### config.mk
export PLATFORM = asap7
export DESIGN_NAME = uart_tx_engine
export DESIGN_NICKNAME = d
export VERILOG_FILES = /design/src/rtl/uart_pkg.sv /design/src/rtl/uart_parity_gen.sv /design/src/rtl/uart_tx_engine.sv
export SDC_FILE = /design/constraint.sdc
export NUM_CORES = 1
export LEC_CHECK = 0
export BUFFER_PORTS_ARGS = -buffer_cell BUFx2_ASAP7_75t_R
export CORE_ASPECT_RATIO = 0.75
export CORE_MARGIN = 1.2
export CORE_UTILIZATION = 52
export CORNER = WC
export DETAILED_ROUTE_END_ITERATION = 8
export HOLD_SLACK_MARGIN = 12.0
export PLACE_DENSITY = 0.85
export SETUP_SLACK_MARGIN = 2.0
export SYNTH_ARGS = -nofsm -noshare
export SYNTH_HDL_FRONTEND = slang
export SYNTH_SLANG_ARGS = --single-unit
### constraint.sdc
# times in ps, capacitances in fF
create_clock -name pclk -period 490 [get_ports pclk]
set_input_delay 24.5 -clock pclk [delete_from_list [all_inputs] [get_ports pclk]]
set_output_delay 24.5 -clock pclk [all_outputs]
set_load 10 [all_outputs]
### src/rtl/uart_pkg.sv
// uart_pkg: shared types and constants for the UART
// transmit and receive paths.
package uart_pkg;

  typedef enum logic [2:0] {
    IDLE,
    START,
    DATA,
    PARITY,
    STOP
  } tx_state_t;

  localparam logic [1:0] WLS_5 = 2'b00;
  localparam logic [1:0] WLS_6 = 2'b01;
  localparam logic [1:0] WLS_7 = 2'b10;
  localparam logic [1:0] WLS_8 = 2'b11;

  localparam int OSR_16 = 16;
  localparam int OSR_13 = 13;

  // Number of data bits carried for a wls encoding.
  function automatic logic [3:0] word_len(
    input logic [1:0] wls
  );
    return 4'(wls) + 4'd5;
  endfunction

endpackage

### src/rtl/uart_parity_gen.sv
// uart_parity_gen: parity over the active data bits of
// a character; shared by the TX engine and RX checker.
module uart_parity_gen
  import uart_pkg::*;
(
  input  logic [7:0] data_i,
  input  logic [1:0] wls_i,
  input  logic       eps_i,
  output logic       par_o
);

  logic [3:0] len;
  logic       x;

  // XOR only the bits inside the word length; odd inverts.
  always_comb begin
    len = word_len(wls_i);
    x   = 1'b0;
    for (int i = 0; i < 8; i++) begin
      if (4'(i) < len) x = x ^ data_i[i];
    end
    par_o = eps_i ? x : ~x;
  end

endmodule

### src/rtl/uart_tx_engine.sv
// uart_tx_engine: drains the TX FIFO and serializes
// start/data/parity/stop frames onto the tx line.
module uart_tx_engine #(
  parameter int OSR_16 = uart_pkg::OSR_16,
  parameter int OSR_13 = uart_pkg::OSR_13
) (
  input  logic       pclk,
  input  logic       preset,
  input  logic       bclk_tick,
  input  logic       osm_sel,
  input  logic [1:0] wls,
  input  logic       stb,
  input  logic       pen,
  input  logic       eps,
  input  logic       bge,
  input  logic       tx_empty,
  input  logic [7:0] tx_fifo_data,
  output logic       tx_rd,
  output logic       tx,
  output logic       tx_busy
);
  import uart_pkg::*;

  tx_state_t  state_q, state_d;
  logic [4:0] tick_q, tick_d;
  logic [2:0] bit_q, bit_d;
  logic [7:0] data_q, data_d;
  logic [1:0] wls_q, wls_d;
  logic       stb_q, stb_d;
  logic       pen_q, pen_d;
  logic       eps_q, eps_d;
  logic       osm_q, osm_d;
  logic       tx_q, tx_d;
  logic       busy_q, busy_d;

  logic       fetch;
  logic       bit_end;
  logic       fsm_tx;
  logic       par;
  logic [4:0] last_tick;
  logic [2:0] last_bit;

  // Reset also blocks the pop so a held reset never
  // loses a byte.
  assign fetch = ~preset & ~tx_empty & ~bge
               & (state_q == IDLE);

  assign last_tick = osm_q ? 5'(OSR_13 - 1)
                           : 5'(OSR_16 - 1);
  assign last_bit  = 3'(word_len(wls_q) - 4'd1);
  assign bit_end   = bclk_tick & (state_q != IDLE)
                   & (tick_q == last_tick);

  uart_parity_gen u_par (
    .data_i (data_q),
    .wls_i  (wls_q),
    .eps_i  (eps_q),
    .par_o  (par)
  );

  // State and frame registers; reset abandons any frame.
  always_ff @(posedge pclk) begin
    if (preset) begin
      state_q <= IDLE;
      tick_q  <= '0;
      bit_q   <= '0;
      data_q  <= '0;
      wls_q   <= '0;
      stb_q   <= 1'b0;
      pen_q   <= 1'b0;
      eps_q   <= 1'b0;
      osm_q   <= 1'b0;
      tx_q    <= 1'b1;
      busy_q  <= 1'b0;
    end else begin
      state_q <= state_d;
      tick_q  <= tick_d;
      bit_q   <= bit_d;
      data_q  <= data_d;
      wls_q   <= wls_d;
      stb_q   <= stb_d;
      pen_q   <= pen_d;
      eps_q   <= eps_d;
      osm_q   <= osm_d;
      tx_q    <= tx_d;
      busy_q  <= busy_d;
    end
  end

  // Next state: frame latch, bit sequencing, tick count.
  always_comb begin
    state_d = state_q;
    tick_d  = tick_q;
    bit_d   = bit_q;
    data_d  = data_q;
    wls_d   = wls_q;
    stb_d   = stb_q;
    pen_d   = pen_q;
    eps_d   = eps_q;
    osm_d   = osm_q;
    if (state_q != IDLE && bclk_tick) begin
      tick_d = bit_end ? 5'd0 : tick_q + 5'd1;
    end
    unique case (state_q)
      IDLE: begin
        if (fetch) begin
          data_d  = tx_fifo_data;
          wls_d   = wls;
          stb_d   = stb;
          pen_d   = pen;
          eps_d   = eps;
          osm_d   = osm_sel;
          tick_d  = 5'd0;
          bit_d   = 3'd0;
          state_d = START;
        end
      end
      START: begin
        if (bit_end) begin
          state_d = DATA;
          bit_d   = 3'd0;
        end
      end
      DATA: begin
        if (bit_end) begin
          if (bit_q == last_bit) begin
            state_d = pen_q ? PARITY : STOP;
            bit_d   = 3'd0;
          end else begin
            bit_d = bit_q + 3'd1;
          end
        end
      end
      PARITY: begin
        if (bit_end) begin
          state_d = STOP;
          bit_d   = 3'd0;
        end
      end
      STOP: begin
        if (bit_end) begin
          if (bit_q[0] == stb_q) state_d = IDLE;
          else                   bit_d   = 3'd1;
        end
      end
      default: state_d = IDLE;
    endcase
  end

  // Outputs follow the next state so tx moves with it.
  always_comb begin
    fsm_tx = 1'b1;
    unique case (state_d)
      IDLE:    fsm_tx = 1'b1;
      START:   fsm_tx = 1'b0;
      DATA:    fsm_tx = data_q[bit_d];
      PARITY:  fsm_tx = par;
      STOP:    fsm_tx = 1'b1;
      default: fsm_tx = 1'b1;
    endcase
    tx_d   = bge ? 1'b0 : fsm_tx;
    busy_d = (state_d != IDLE);
  end

  assign tx_rd   = fetch;
  assign tx      = tx_q;
  assign tx_busy = busy_q;

endmodule

== After elaboration in Yosys (flattened, before gate mapping) ==
Index checks and enable logic that the tools add are counted.
Cells by class
  add/subtract/negate cells: 4
  bitwise logic cells: 16
  equal/unequal tests: 10
  reductions and logical operators: 6
  $lt $le $gt $ge: 9
  muxes and demuxes: 34
Operators with widths (count)
  2-to-1 mux 3 bit: 14
  2-to-1 mux 5 bit: 4
  less-than comparator 3 x 4 -> 1 bit (first input constant): 4
  case mux 3 bit (5 select lines): 1
  == test 3 x 2 -> 1 bit (second input constant): 4
  case mux 3 bit (4 select lines): 1
  2-to-1 mux 1 bit: 11
  less-than comparator 1 x 4 -> 1 bit (first input constant): 2
  less-than comparator 2 x 4 -> 1 bit (first input constant): 2
  XOR 1 bit: 7
  == test 3 x 1 -> 1 bit (second input constant): 2
  nonzero test 3 bit: 2
  adder 5 x 1 -> 5 bit (second input constant): 1
  bitwise AND 1 bit: 5
  == test 5 x 4 -> 1 bit: 1
  adder 2 x 3 -> 4 bit (second input constant): 1
  less-than comparator 3 x 4 -> 1 bit (second input constant): 1
  NOT 1 bit: 4
  adder 3 x 1 -> 3 bit (second input constant): 1
  binary-select mux 1 bit (select 3 bit): 1
  == test 3 bit: 1
  == test 3 bit (second input constant): 1
  logical NOT 3 bit: 1
  case mux 1 bit (3 select lines): 1
  6 further kinds: 6
Word-level totals
  output and inout bits: 3
  logic and storage cells: 90
  bits of input ports: 19
  flip-flop bits (word level): 27

== Longest topological paths before layout ==
Gate-level depths: netlist of run 1.
  word-level depth: 21
  depth in mapped cells: 10
  depth with buffers taken out: 8

== By module ==
A second synthesis of run 1 with hierarchy kept.
Second synthesis, totals
  cell total of the unflattened synthesis: 197
  area, all modules: 24.203 sq um
By module, submodules not included
  uart_tx_engine: seq. area each 7.873 sq um, area an instance 22.380 sq um, instances 1, cells an instance 183
  uart_parity_gen: seq. area each 0.000 sq um, area an instance 1.822 sq um, instances 1, cells an instance 14

== Worst setup path before layout of run 1 ==
No wires, ideal clock.
  kind: register to register
  start point: reg state_q[0]
  end point: reg tx_q (netlist: tx)
  setup time: 28.8 ps
  data required time: 461.2 ps
  slack: -57.8 ps
  buffers on the path: 1
  stages on the path, launching flop included: 10
  data arrival time: 519.0 ps
  period minus slack after synthesis: 547.8 ps
  cells stage by stage: DFFHQNx1 -> NAND2x1 -> OR3x1 -> BUFx2 -> INVx1 -> AOI21x1 -> NAND2x1 -> AND3x1 -> OR3x1 -> OA31x2
Between the ends
  elaborated cells between the ends (all ways): 30
  those cells by class: eq/ne: 7; mux: 17; bitwise: 3; reduce/logical: 3
RTL lines
  start, declared: line uart_tx_engine.sv:24  | tx_state_t state_q, state_d;
  start signal, assigned: line uart_tx_engine.sv:76  | state_q <= state_d;
  logical NOT 3 bit *: line uart_tx_engine.sv:46  | & (state_q == IDLE);
  bitwise AND 1 bit *: line uart_tx_engine.sv:46
  via tx_rd: line uart_tx_engine.sv:18  | output logic tx_rd,
  2-to-1 mux 3 bit: line uart_tx_engine.sv:106  | if (fetch) begin
  case mux 3 bit (4 select lines): line uart_tx_engine.sv:104  | unique case (state_q)
  binary-select mux 1 bit (select 3 bit): line uart_tx_engine.sv:156  | DATA: fsm_tx = data_q[bit_d];
  2-to-1 mux 1 bit (implied by the code): line uart_tx_engine.sv:156
  case mux 1 bit (3 select lines) *: line uart_tx_engine.sv:153  | unique case (state_d)
  2-to-1 mux 1 bit *: line uart_tx_engine.sv:161  | tx_d = bge ? 1'b0 : fsm_tx;
  end signal, assigned: line uart_tx_engine.sv:85  | tx_q <= tx_d;
  end, declared: line uart_tx_engine.sv:33  | logic tx_q, tx_d;
Mark *: on every way through the listed nets, which the timed path passes. The rest lies on a longest branch. The select of a mux whose other input is x is not followed.
A chain may end at the register's enable or synchronous reset.

== Worst setup path after layout of run 1 ==
  start point: reg state_q[0]
  end point: reg tx_q (netlist: tx)
Between the ends
  word-level cells in the longest chain between the ends: 9
  elaborated cells between the ends (all ways): 30
  those cells by class: eq/ne: 7; mux: 17; bitwise: 3; reduce/logical: 3
RTL lines
  nonzero test 3 bit: line uart_tx_engine.sv:51  | assign bit_end = bclk_tick & (state_q != IDLE)
  bitwise AND 1 bit: line uart_tx_engine.sv:51
  bitwise AND 1 bit: line uart_tx_engine.sv:52  | & (tick_q == last_tick);
  2-to-1 mux 3 bit (on tied branches)
  case mux 3 bit (4 select lines): line uart_tx_engine.sv:104
  binary-select mux 1 bit (select 3 bit): line uart_tx_engine.sv:156
  2-to-1 mux 1 bit (implied by the code): line uart_tx_engine.sv:156
  case mux 1 bit (3 select lines) *: line uart_tx_engine.sv:153
  2-to-1 mux 1 bit *: line uart_tx_engine.sv:161
Mark *: on every way between the ends. The rest lies on a longest branch, timed or not. The select of a mux whose other input is x is not followed.

==> results of run 1 <==
[stage by stage]
stage               std cells  instance area, um2  utilization [%]  setup TNS (ps)  power (mW)
floorplan                 181                23.0                -           -32.4      0.0752
global placement          255                26.6             64.7          -0.282      0.0796
detailed placement        255                26.6             64.7           -15.9      0.0800
CTS                       292                29.5             71.8           -7.37       0.105
global route              296                29.8             72.6           -36.9       0.108
finish                    296                29.8             72.6           -21.3       0.106
[worst reg2reg max path, delay by kind of cell (launching register included)]
| kind | cells | stage delay (ps) |
|---|---|---|
| simple gates | 6 | 285 |
| compound gates | 2 | 105 |
| flops | 1 | 101 |
[worst min-delay path by stage]
stage | slack, ps | cells past startpoint | to | start
finish | 14 | 4 | pen_q$_SDFFE_PP0P_ | pen
CTS | 12 | 4 | data_q[1]$_SDFFE_PP0P_ | tx_fifo_data[1]
global route | 12 | 4 | pen_q$_SDFFE_PP0P_ | pen
detailed placement | 63 | 2 | osm_q$_SDFFE_PP0P_ | osm_sel
global placement | 63 | 2 | data_q[1]$_SDFFE_PP0P_ | tx_fifo_data[1]
floorplan | 37 | 1 | data_q[0]$_SDFFE_PP0P_ | tx_fifo_data[0]
[cells by family (layout without fill, tap and decap cells)]
| family | Yosys count | count (layout) | share of synthesized area (%) |
|---|---|---|---|
| AO/OA/AOI/OAI | 54 | 54 | 26.6 |
| XOR/XNOR | 12 | 12 | 8.37 |
| buffers and inverters | 30 | 105 | 7.03 |
| flip-flops | 27 | 27 | 34.2 |
| AND/OR/NAND/NOR | 58 | 58 | 23.8 |
[where the power goes]
part | internal, mW | switching [mW]
Sequential | 0.0543 | 0.00196
Combinational | 0.0148 | 0.0108
Clock | 0.00636 | 0.0170
Total | 0.0754 | 0.0298
[what timing repair did]
item                                   in CTS  in global routing
setup buffers                               2                  1
endpoints found under the hold margin      15                  3
gates resized for setup                     8                  1
hold buffers                               31                  3
pin swaps                                   0                  1
setup endpoints to repair                   2                  2
gates cloned                                0                  0
[synth_stat cells, types with 2 or more instances]
cell	number
AOI21x1	5
AND2x2	7
AND3x1	16
OAI21x1	11
AND4x1	2
XNOR2x2	8
AO21x1	15
DFFHQNx1	27
OR4x1	2
INVx1	22
NOR2x1	6
OA21x2	12
OR2x2	2
AOI211x1	5
BUFx2	7
OA211x2	3
OR3x1	12
NAND2x1	7
XOR2x2	4
[per-layer routing]
layer	track usage, %	up-vias	wire length [um]
M7	0	-	0
M6	0	0	0
M5	2.20	0	16
M4	1.74	17	46
M3	16.4	125	267
M2	17.0	1001	182
M1	-	770	-
[layout by cell type, fill, tap and decap left out, types with 3 or more instances in the layout]
cell type and instances:
BUFx2 79, DFFHQNx1 27, INVx1 21, AND3x1 16, AO21x1 14, OR3x1 12, OA21x2 12, OAI21x1 11
XNOR2x2 8, AND2x2 7, NAND2x1 6, NOR2x1 6, AOI21x1 5, AOI211x1 5, XOR2x2 4, OA211x2 3
[flip-flops by register name (all words and copies together), names as in the netlist]
name,count
data_q,8
tick_q,5
bit_q,3
state_q,3
wls_q,2
eps_q,1
osm_q,1
pen_q,1
stb_q,1
tx,1
tx_busy,1
[final cells by class]
class                   count  area, um2
clock inverters             1      0.117
well taps                  40       1.17
fillers                   182       11.3
repair buffers             79       5.89
clock buffers               3      0.219
inverters                  22      0.977
multi-input cells         124       13.6
flip-flops and latches     27       7.87
==> impl_metrics.tcl, run 1 <==
set metrics [dict create \
    period_share_pct 104 \
    die_w_um 10.1 \
    place_hpwl_um 361 \
    crit_start "state_q[0]$_SDFF_PP0_" \
    wl_um 512 \
    grt_pass1_wl_um 829 \
    path_buf_inv 0 \
    drt_iter0_drc 8 \
    via_count 1913 \
    core_area_um2 41.1 \
    num_rows 20 \
    grt_max_degree 18 \
    ys_seq_elements 27 \
    drc 0 \
    critical_path.max_stage_delay_ps 101 \
    clock_skew_ps 9.28 \
    gp_congestion 0.557 \
    reg2reg_from "state_q[0]$_SDFF_PP0_" \
    place_ws_ps -15.9 \
    cpMostUsedCell "AND3x1" \
    clk_pin_slew_worst_paths_ps 79 \
    worstMarginPinSlew_ps 118 \
    critPathKind "flop to flop" \
    yosys_warnings 1 \
    max_freq_ghz 1.96 \
    boundaryPins 22 \
    critical-path-top-delay-family "simple AND/OR/NAND/NOR gates" \
    crit_slowest_cell "DFFHQNx1" \
    synth_top_area_share_pct 34.2 \
    hold_viol 0 \
    r2r_end "tx$_SDFF_PP1_" \
    status "complete, but fails checks" \
    n_antenna_cell 0 \
    ys.flop_type "DFFHQNx1" \
    numCtsBuffers 3 \
    cts_num_sinks 27 \
    crit_path_end_kind "flop" \
    path_cells "AND3x1, OR5x1, AO21x2, OR4x1, NAND2x1, AND3x1, OR3x1, OA31x2" \
    grt_overflow 0 \
    clkLatencyLatePin_ps 80 \
    cp-start-kind "flop" \
    clk_path_buf_depth 2 \
    rrSetupSlack_ps -21 \
    avgRoutedWirePerCell_um 1.73 \
    io_buffers 21 \
    hold-worst-slack_ps 14.1 \
    synth_area_per_cell_um2 0.127 \
    worstPathArrival_ps 572 \
    p_per_area_nw_per_um2 3540 \
    layout-drive-gt1-share_pct 49.6 \
    area_delta_synth_final_pct 29.7 \
    grt_util_all_layers_pct 7.73 \
    setup_viol 1 \
    postSynthCellCount 181 \
    crit_required_ps 551 \
    nets 276 \
    synth_nets 200 \
    die_area_um2 82.3 \
    syn_area_um2 23.0 \
    rr_worst_depth 8 \
    max-cap-violations 0 \
    yosysTopAreaCell "DFFHQNx1" \
    yosysUniqueCellTypes 27 \
    postRouteAntennaNets 0 \
    cp.depth 8 \
    hold_class "input pin to flop" \
    slew_headroom_pct 63.2 \
    endpoint "tx$_SDFF_PP1_" \
    cts_tree "built" \
    synthArstFlopShare_pct 0 \
    rsz0062_at_grt "yes" \
    slew_viol_final 0 \
    p_leak_nw 394 \
    violations "negative setup slack" \
    firstDrtPassIters 4 \
    chipHeight_um 8.16 \
    cts_root_buf "BUFx2" \
    htreeDepth 1 \
    vias_per_cell 6.46 \
    crit_path_max_fanout 8 \
    netlist_top_cells_area "DFFHQNx1 34%, AND3x1 6.1%, AO21x1 5.7%, OAI21x1 5.6%, XNOR2x2 5.6%" \
    layout_setup_ws_ps -21.3 \
    vdd_drop_max_mv 1.51 \
    ys_seq_area_share_pct 34.2 \
    grt_pass1_vias 1830 \
    min_period_ps 511 \
    initial_core_util_pct 56.0 \
]
No activity file was read; power rests on OpenSTA's default activity.
==> inputs of run 2 (changes only) <==
CORE_UTILIZATION = 30   (was 52)
PLACE_DENSITY = 0.58   (was 0.85)
==> impl_metrics.tcl, run 2 (synthesis gave the netlist of run 1 again) <==
set metrics [dict create \
    postPlaceCellArea_um2 27.4 \
    grt_pass1_vias 1713 \
    vdd_drop_max_mv 1.04 \
    critical-path-top-delay-family "compound AO/OA/AOI/OAI gates" \
    nets 276 \
    grt_overflow 0 \
    hold_viol 0 \
    grt_max_degree 15 \
    clock_skew_ps 7.30 \
    crit_path_max_fanout 4 \
    place_ws_ps -0.380 \
    firstDrtPassIters 2 \
    path_cells "AND3x1, OR5x1, AOI21x1, AND5x2, AOI211x1, BUFx3, AOI211x1, OA211x2, OA31x2" \
    min_to "data_q[4]$_SDFFE_PP0P_" \
    layout_commonest_cell "BUFx2" \
    worstPathArrival_ps 554 \
    rrSetupSlack_ps 0.2 \
    cts_root_buf "BUFx2" \
    finalInstanceArea_um2 30.1 \
    reg2reg_from "state_q[1]$_SDFF_PP0_" \
    drc 0 \
    layout-drive-gt1-share_pct 48.8 \
    clk_path_buf_depth 2 \
    grt_pass1_wl_um 768 \
    gp_congestion 0.543 \
    hold_class "input pin to flop" \
    grt_util_all_layers_pct 4.78 \
    p_per_area_nw_per_um2 3430 \
    multi_input_area_um2 13.5 \
    crit_path_end_kind "flop" \
    htreeDepth 1 \
    status "completed" \
    period_share_pct 100 \
    max_freq_ghz 2.04 \
    die_w_um 12.5 \
    io_buffers 21 \
    num_rows 27 \
    final_cell_mix "79 x BUFx2, 27 x DFFHQNx1, 21 x INVx1" \
    min_path_cells 4 \
    dpl.cell_count 274 \
    slew_headroom_pct 66.1 \
    clk_pin_slew_worst_paths_ps 71 \
    n_antenna_cell 0 \
    holdCritStartpoint "tx_fifo_data[4]" \
    avgRoutedWirePerCell_um 1.50 \
    postRouteAntennaNets 0 \
    die_area_um2 125 \
    hold-worst-slack_ps 18.5 \
    boundaryPins 22 \
    slew_viol_final 0 \
    path_buf_inv 1 \
    finalNonFillerCells 310 \
    via_count 1822 \
    core_area_um2 73.2 \
    drt_iter0_drc 58 \
    critical_path.max_stage_delay_ps 95 \
    largest_reg_flops 8 \
    r2r_end "tx$_SDFF_PP1_" \
    vias_per_cell 5.88 \
    wl_um 464 \
    crit_slowest_cell "DFFHQNx1" \
    chipHeight_um 9.98 \
    cp-start-kind "flop" \
    max-cap-violations 0 \
    cts_tree "built" \
    numCtsBuffers 3 \
    clkLatencyLatePin_ps 77 \
    seqCellArea_um2 7.87 \
    min_period_ps 490 \
    rr_worst_depth 9 \
    p_leak_nw 392 \
    initial_core_util_pct 31.4 \
    place_hpwl_um 360 \
    rsz0062_at_grt "yes" \
    worstMarginPinSlew_ps 109 \
    area_delta_synth_final_pct 30.9 \
    cts_num_sinks 27 \
    cpMostUsedCell "AOI211x1" \
    largestRegisters "data_q x8, tick_q x5" \
    crit_required_ps 555 \
    critPathKind "flop to flop" \
    fillers 382 \
    top_register "data_q" \
    layout_setup_ws_ps 0.173 \
    setup_viol 0 \
]
## run 2: cell count changes in the layout (fill, tap and decap cells not counted), sizes merged
| cell | previous run | this run |
|---|---|---|
| BUF | 82 | 83 |
| INV | 23 | 22 |
## run 2: metrics by stage
step | setup TNS, ps | total power, mW | util, %
floorplan | -32.4 | 0.0752 | -
detailed placement | -0.380 | 0.0803 | 37.4
global route | -18.7 | 0.106 | 41.1
global placement | 0 | 0.0803 | 37.4
CTS | -0.675 | 0.104 | 41.0
finish | 0 | 0.103 | 41.1
## run 2: report_power, final
group          internal (mW)  switching (mW)  total, mW
sequential            0.0542         0.00190     0.0562
combinational         0.0146          0.0104     0.0253
clock                0.00651          0.0153     0.0219
## run 2: worst reg2reg max path, stage delays in order, from the launching register on
cell	delay, ps
DFFHQNx1	95
AND3x1	35
OR5x1	71
AOI21x1	39
AND5x2	62
AOI211x1	27
BUFx3	45
AOI211x1	21
OA211x2	45
OA31x2	38
## run 2: worst max-delay path by stage
| stage | from | to | depth (start not counted) |
|---|---|---|---|
| 2_1_floorplan | state_q[1]$_SDFF_PP0_ | tx$_SDFF_PP1_ | 9 |
| 6_report | state_q[1]$_SDFF_PP0_ | tx$_SDFF_PP1_ | 9 |
| 5_1_grt | state_q[1]$_SDFF_PP0_ | tx$_SDFF_PP1_ | 9 |
| 3_5_place_dp | state_q[1]$_SDFF_PP0_ | tx$_SDFF_PP1_ | 9 |
| 3_3_place_gp | state_q[1]$_SDFF_PP0_ | tx$_SDFF_PP1_ | 8 |
| 4_1_cts | state_q[1]$_SDFF_PP0_ | tx$_SDFF_PP1_ | 9 |
## run 2: layout make-up
type,count,share of cell area [%]
clock buffer,4,0.968
inverter,22,3.24
tap,54,5.23
sequential,27,26.1
timing repair buffer,79,19.5
multi-input combinational,124,44.9
## run 2: timing repair
item | CTS | global route
endpoints found under the hold margin | 15 | 0
setup endpoints to repair | 2 | 2
gates resized for setup | 4 | 2
setup buffers | 1 | 1
hold buffers | 30 | 0
pin swaps | 0 | 2
## run 2: metal layers
metal / vias up / GRT usage [%] / wire, um
M5: 0 / 0.801 / 6
M4: 10 / 1.96 / 36
M2: 969 / 12.5 / 225
M3: 73 / 8.17 / 195
M1: 770 / - / -
M7: - / 0 / 0
M6: 0 / 0 / 0
==> inputs of run 3 (changes only) <==
--- a/constraint.sdc
+++ b/constraint.sdc
@@ -4,2 +4,2 @@
 set_output_delay 24.5 -clock pclk [all_outputs]
-set_load 10 [all_outputs]
+set_load 2 [all_outputs]
==> impl_metrics.tcl, run 3 (synthesis gave the netlist of run 1 again) <==
set metrics [dict create \
    status "complete, but fails checks" \
    violations "negative setup slack" \
    max_freq_ghz 2.03 \
    slew_headroom_pct 52.9 \
    clk_path_buf_depth 2 \
    place_hpwl_um 359 \
    core_area_um2 73.2 \
    grt_util_all_layers_pct 4.70 \
    n_antenna_cell 0 \
    num_rows 27 \
    initial_core_util_pct 31.4 \
    grt_use_m3_pct 7.38 \
    reg2reg_from "state_q[1]$_SDFF_PP0_" \
    crit_required_ps 551 \
    crit_path_max_fanout 8 \
    finalNonFillerCells 313 \
    grt_max_degree 22 \
    vdd_drop_max_mv 0.974 \
    p_leak_nw 403 \
    cts_num_sinks 27 \
    p_total_uw 118 \
    vias_per_cell 5.83 \
    grt_overflow 0 \
    boundaryPins 22 \
    via_count 1826 \
    worstMarginPinSlew_ps 151 \
    hold_viol 0 \
    grt_use_m2_pct 12.8 \
    min_path_cells 4 \
    nets 279 \
    rr_worst_depth 8 \
    largest_reg_flops 8 \
    p_per_area_nw_per_um2 3850 \
    holdCritStartpoint "pen" \
    firstDrtPassIters 3 \
    die_w_um 12.5 \
    layout_setup_ws_ps -3.37 \
    setup_tns_ps -3.37 \
    htreeDepth 1 \
    top_register "data_q" \
    cp-start-kind "flop" \
    cts_root_buf "BUFx2" \
    critPathKind "flop to flop" \
    clkLatencyLatePin_ps 79 \
    avgRoutedWirePerCell_um 1.50 \
    final_cell_mix "82 x BUFx2, 27 x DFFHQNx1, 21 x INVx1" \
    worstPathArrival_ps 554 \
    fillers 387 \
    area_delta_synth_final_pct 33.4 \
    gr-max-usage-layer "M2" \
    postPlaceCellArea_um2 27.2 \
    grt_use_m4_pct 1.76 \
    r2r_end "tx$_SDFF_PP1_" \
    clock_skew_ps 9.04 \
    clk_pin_slew_worst_paths_ps 77 \
    wl_um 468 \
    largestRegisters "data_q x8, tick_q x5" \
    chipHeight_um 9.98 \
    max-cap-violations 0 \
    slew_viol_final 0 \
    rrSetupSlack_ps -3 \
    min_period_ps 493 \
    postRouteAntennaNets 0 \
    layout_commonest_cell "BUFx2" \
    period_share_pct 101 \
    min_to "pen_q$_SDFFE_PP0P_" \
    finalInstanceArea_um2 30.7 \
    die_area_um2 125 \
    rsz0062_at_grt "yes" \
    io_buffers 21 \
    grt_pass1_vias 1632 \
    grt_pass1_wl_um 756 \
    dpl.cell_count 272 \
    drt_iter0_drc 22 \
    gp_congestion 0.575 \
    setup_viol 1 \
    hold_class "input pin to flop" \
    layout-drive-gt1-share_pct 49.4 \
    crit_path_end_kind "flop" \
    numCtsBuffers 3 \
    cts_tree "built" \
    drc 0 \
]
-- run 3: cell count changes in the layout (fill, tap and decap cells not counted) --
cell / before / now
BUFx2: 79 / 82
BUFx24: 0 / 1
BUFx3: 3 / 2
-- run 3: per-layer routing --
| layer | wire, um | vias up |
|---|---|---|
| M1 | - | 776 |
| M2 | 231 | 971 |
| M3 | 188 | 69 |
| M4 | 36 | 10 |
| M5 | 11 | 0 |
| M6 | 0 | 0 |
| M7 | 0 | - |
-- run 3: cell type report --
cell class / count / area, um2 / share of cell area (%)
well taps: 54 / 1.57 / 5.13
clock buffers: 4 / 0.656 / 2.14
multi-input cells: 124 / 13.5 / 44.1
inverters: 22 / 0.977 / 3.18
flip-flops and latches: 27 / 7.87 / 25.7
repair buffers: 82 / 6.08 / 19.8
-- run 3: critical path, stage by stage, from the launching register on --
cell and delay [ps]:
DFFHQNx1 98, AND3x1 36, OR5x1 70, AO21x2 60
OA21x2 52, NAND2x1 36, OA211x2 49, OA211x2 38
OA31x2 38
-- run 3: repair_timing --
action / in CTS / in global routing
hold buffers: 30 / 4
endpoints found under the setup margin: 2 / 2
setup buffers: 3 / 0
hold endpoints to repair: 15 / 4
gates resized for setup: 2 / 2
-- run 3: worst max path at each step --
stage	from	to	slack [ps]
global route	state_q[1]$_SDFF_PP0_	tx$_SDFF_PP1_	-18
floorplan	state_q[1]$_SDFF_PP0_	tx$_SDFF_PP1_	-32
global placement	state_q[0]$_SDFF_PP0_	tx$_SDFF_PP1_	-2
finish	state_q[1]$_SDFF_PP0_	tx$_SDFF_PP1_	-3
detailed placement	state_q[1]$_SDFF_PP0_	tx$_SDFF_PP1_	-10
CTS	state_q[1]$_SDFF_PP0_	tx$_SDFF_PP1_	-3
-- run 3: power by group --
part	leakage [nW]	total, mW	internal [mW]	switching (mW)
combinational	318	0.0246	0.0149	0.00933
sequential	71.8	0.0562	0.0542	0.00190
clock	12.7	0.0375	0.0210	0.0164
-- run 3: stage by stage --
stage                     setup slack [ps]  utilization [%]  hold slack, ps
after floorplan                      -32.4                -            37.2
after global placement               -1.66             37.2            62.9
after detailed placement             -9.73             37.2            63.0
after CTS                            -3.20             41.4            12.8
after global routing                 -18.3             41.9            12.3
final                                -3.37             41.9            15.6
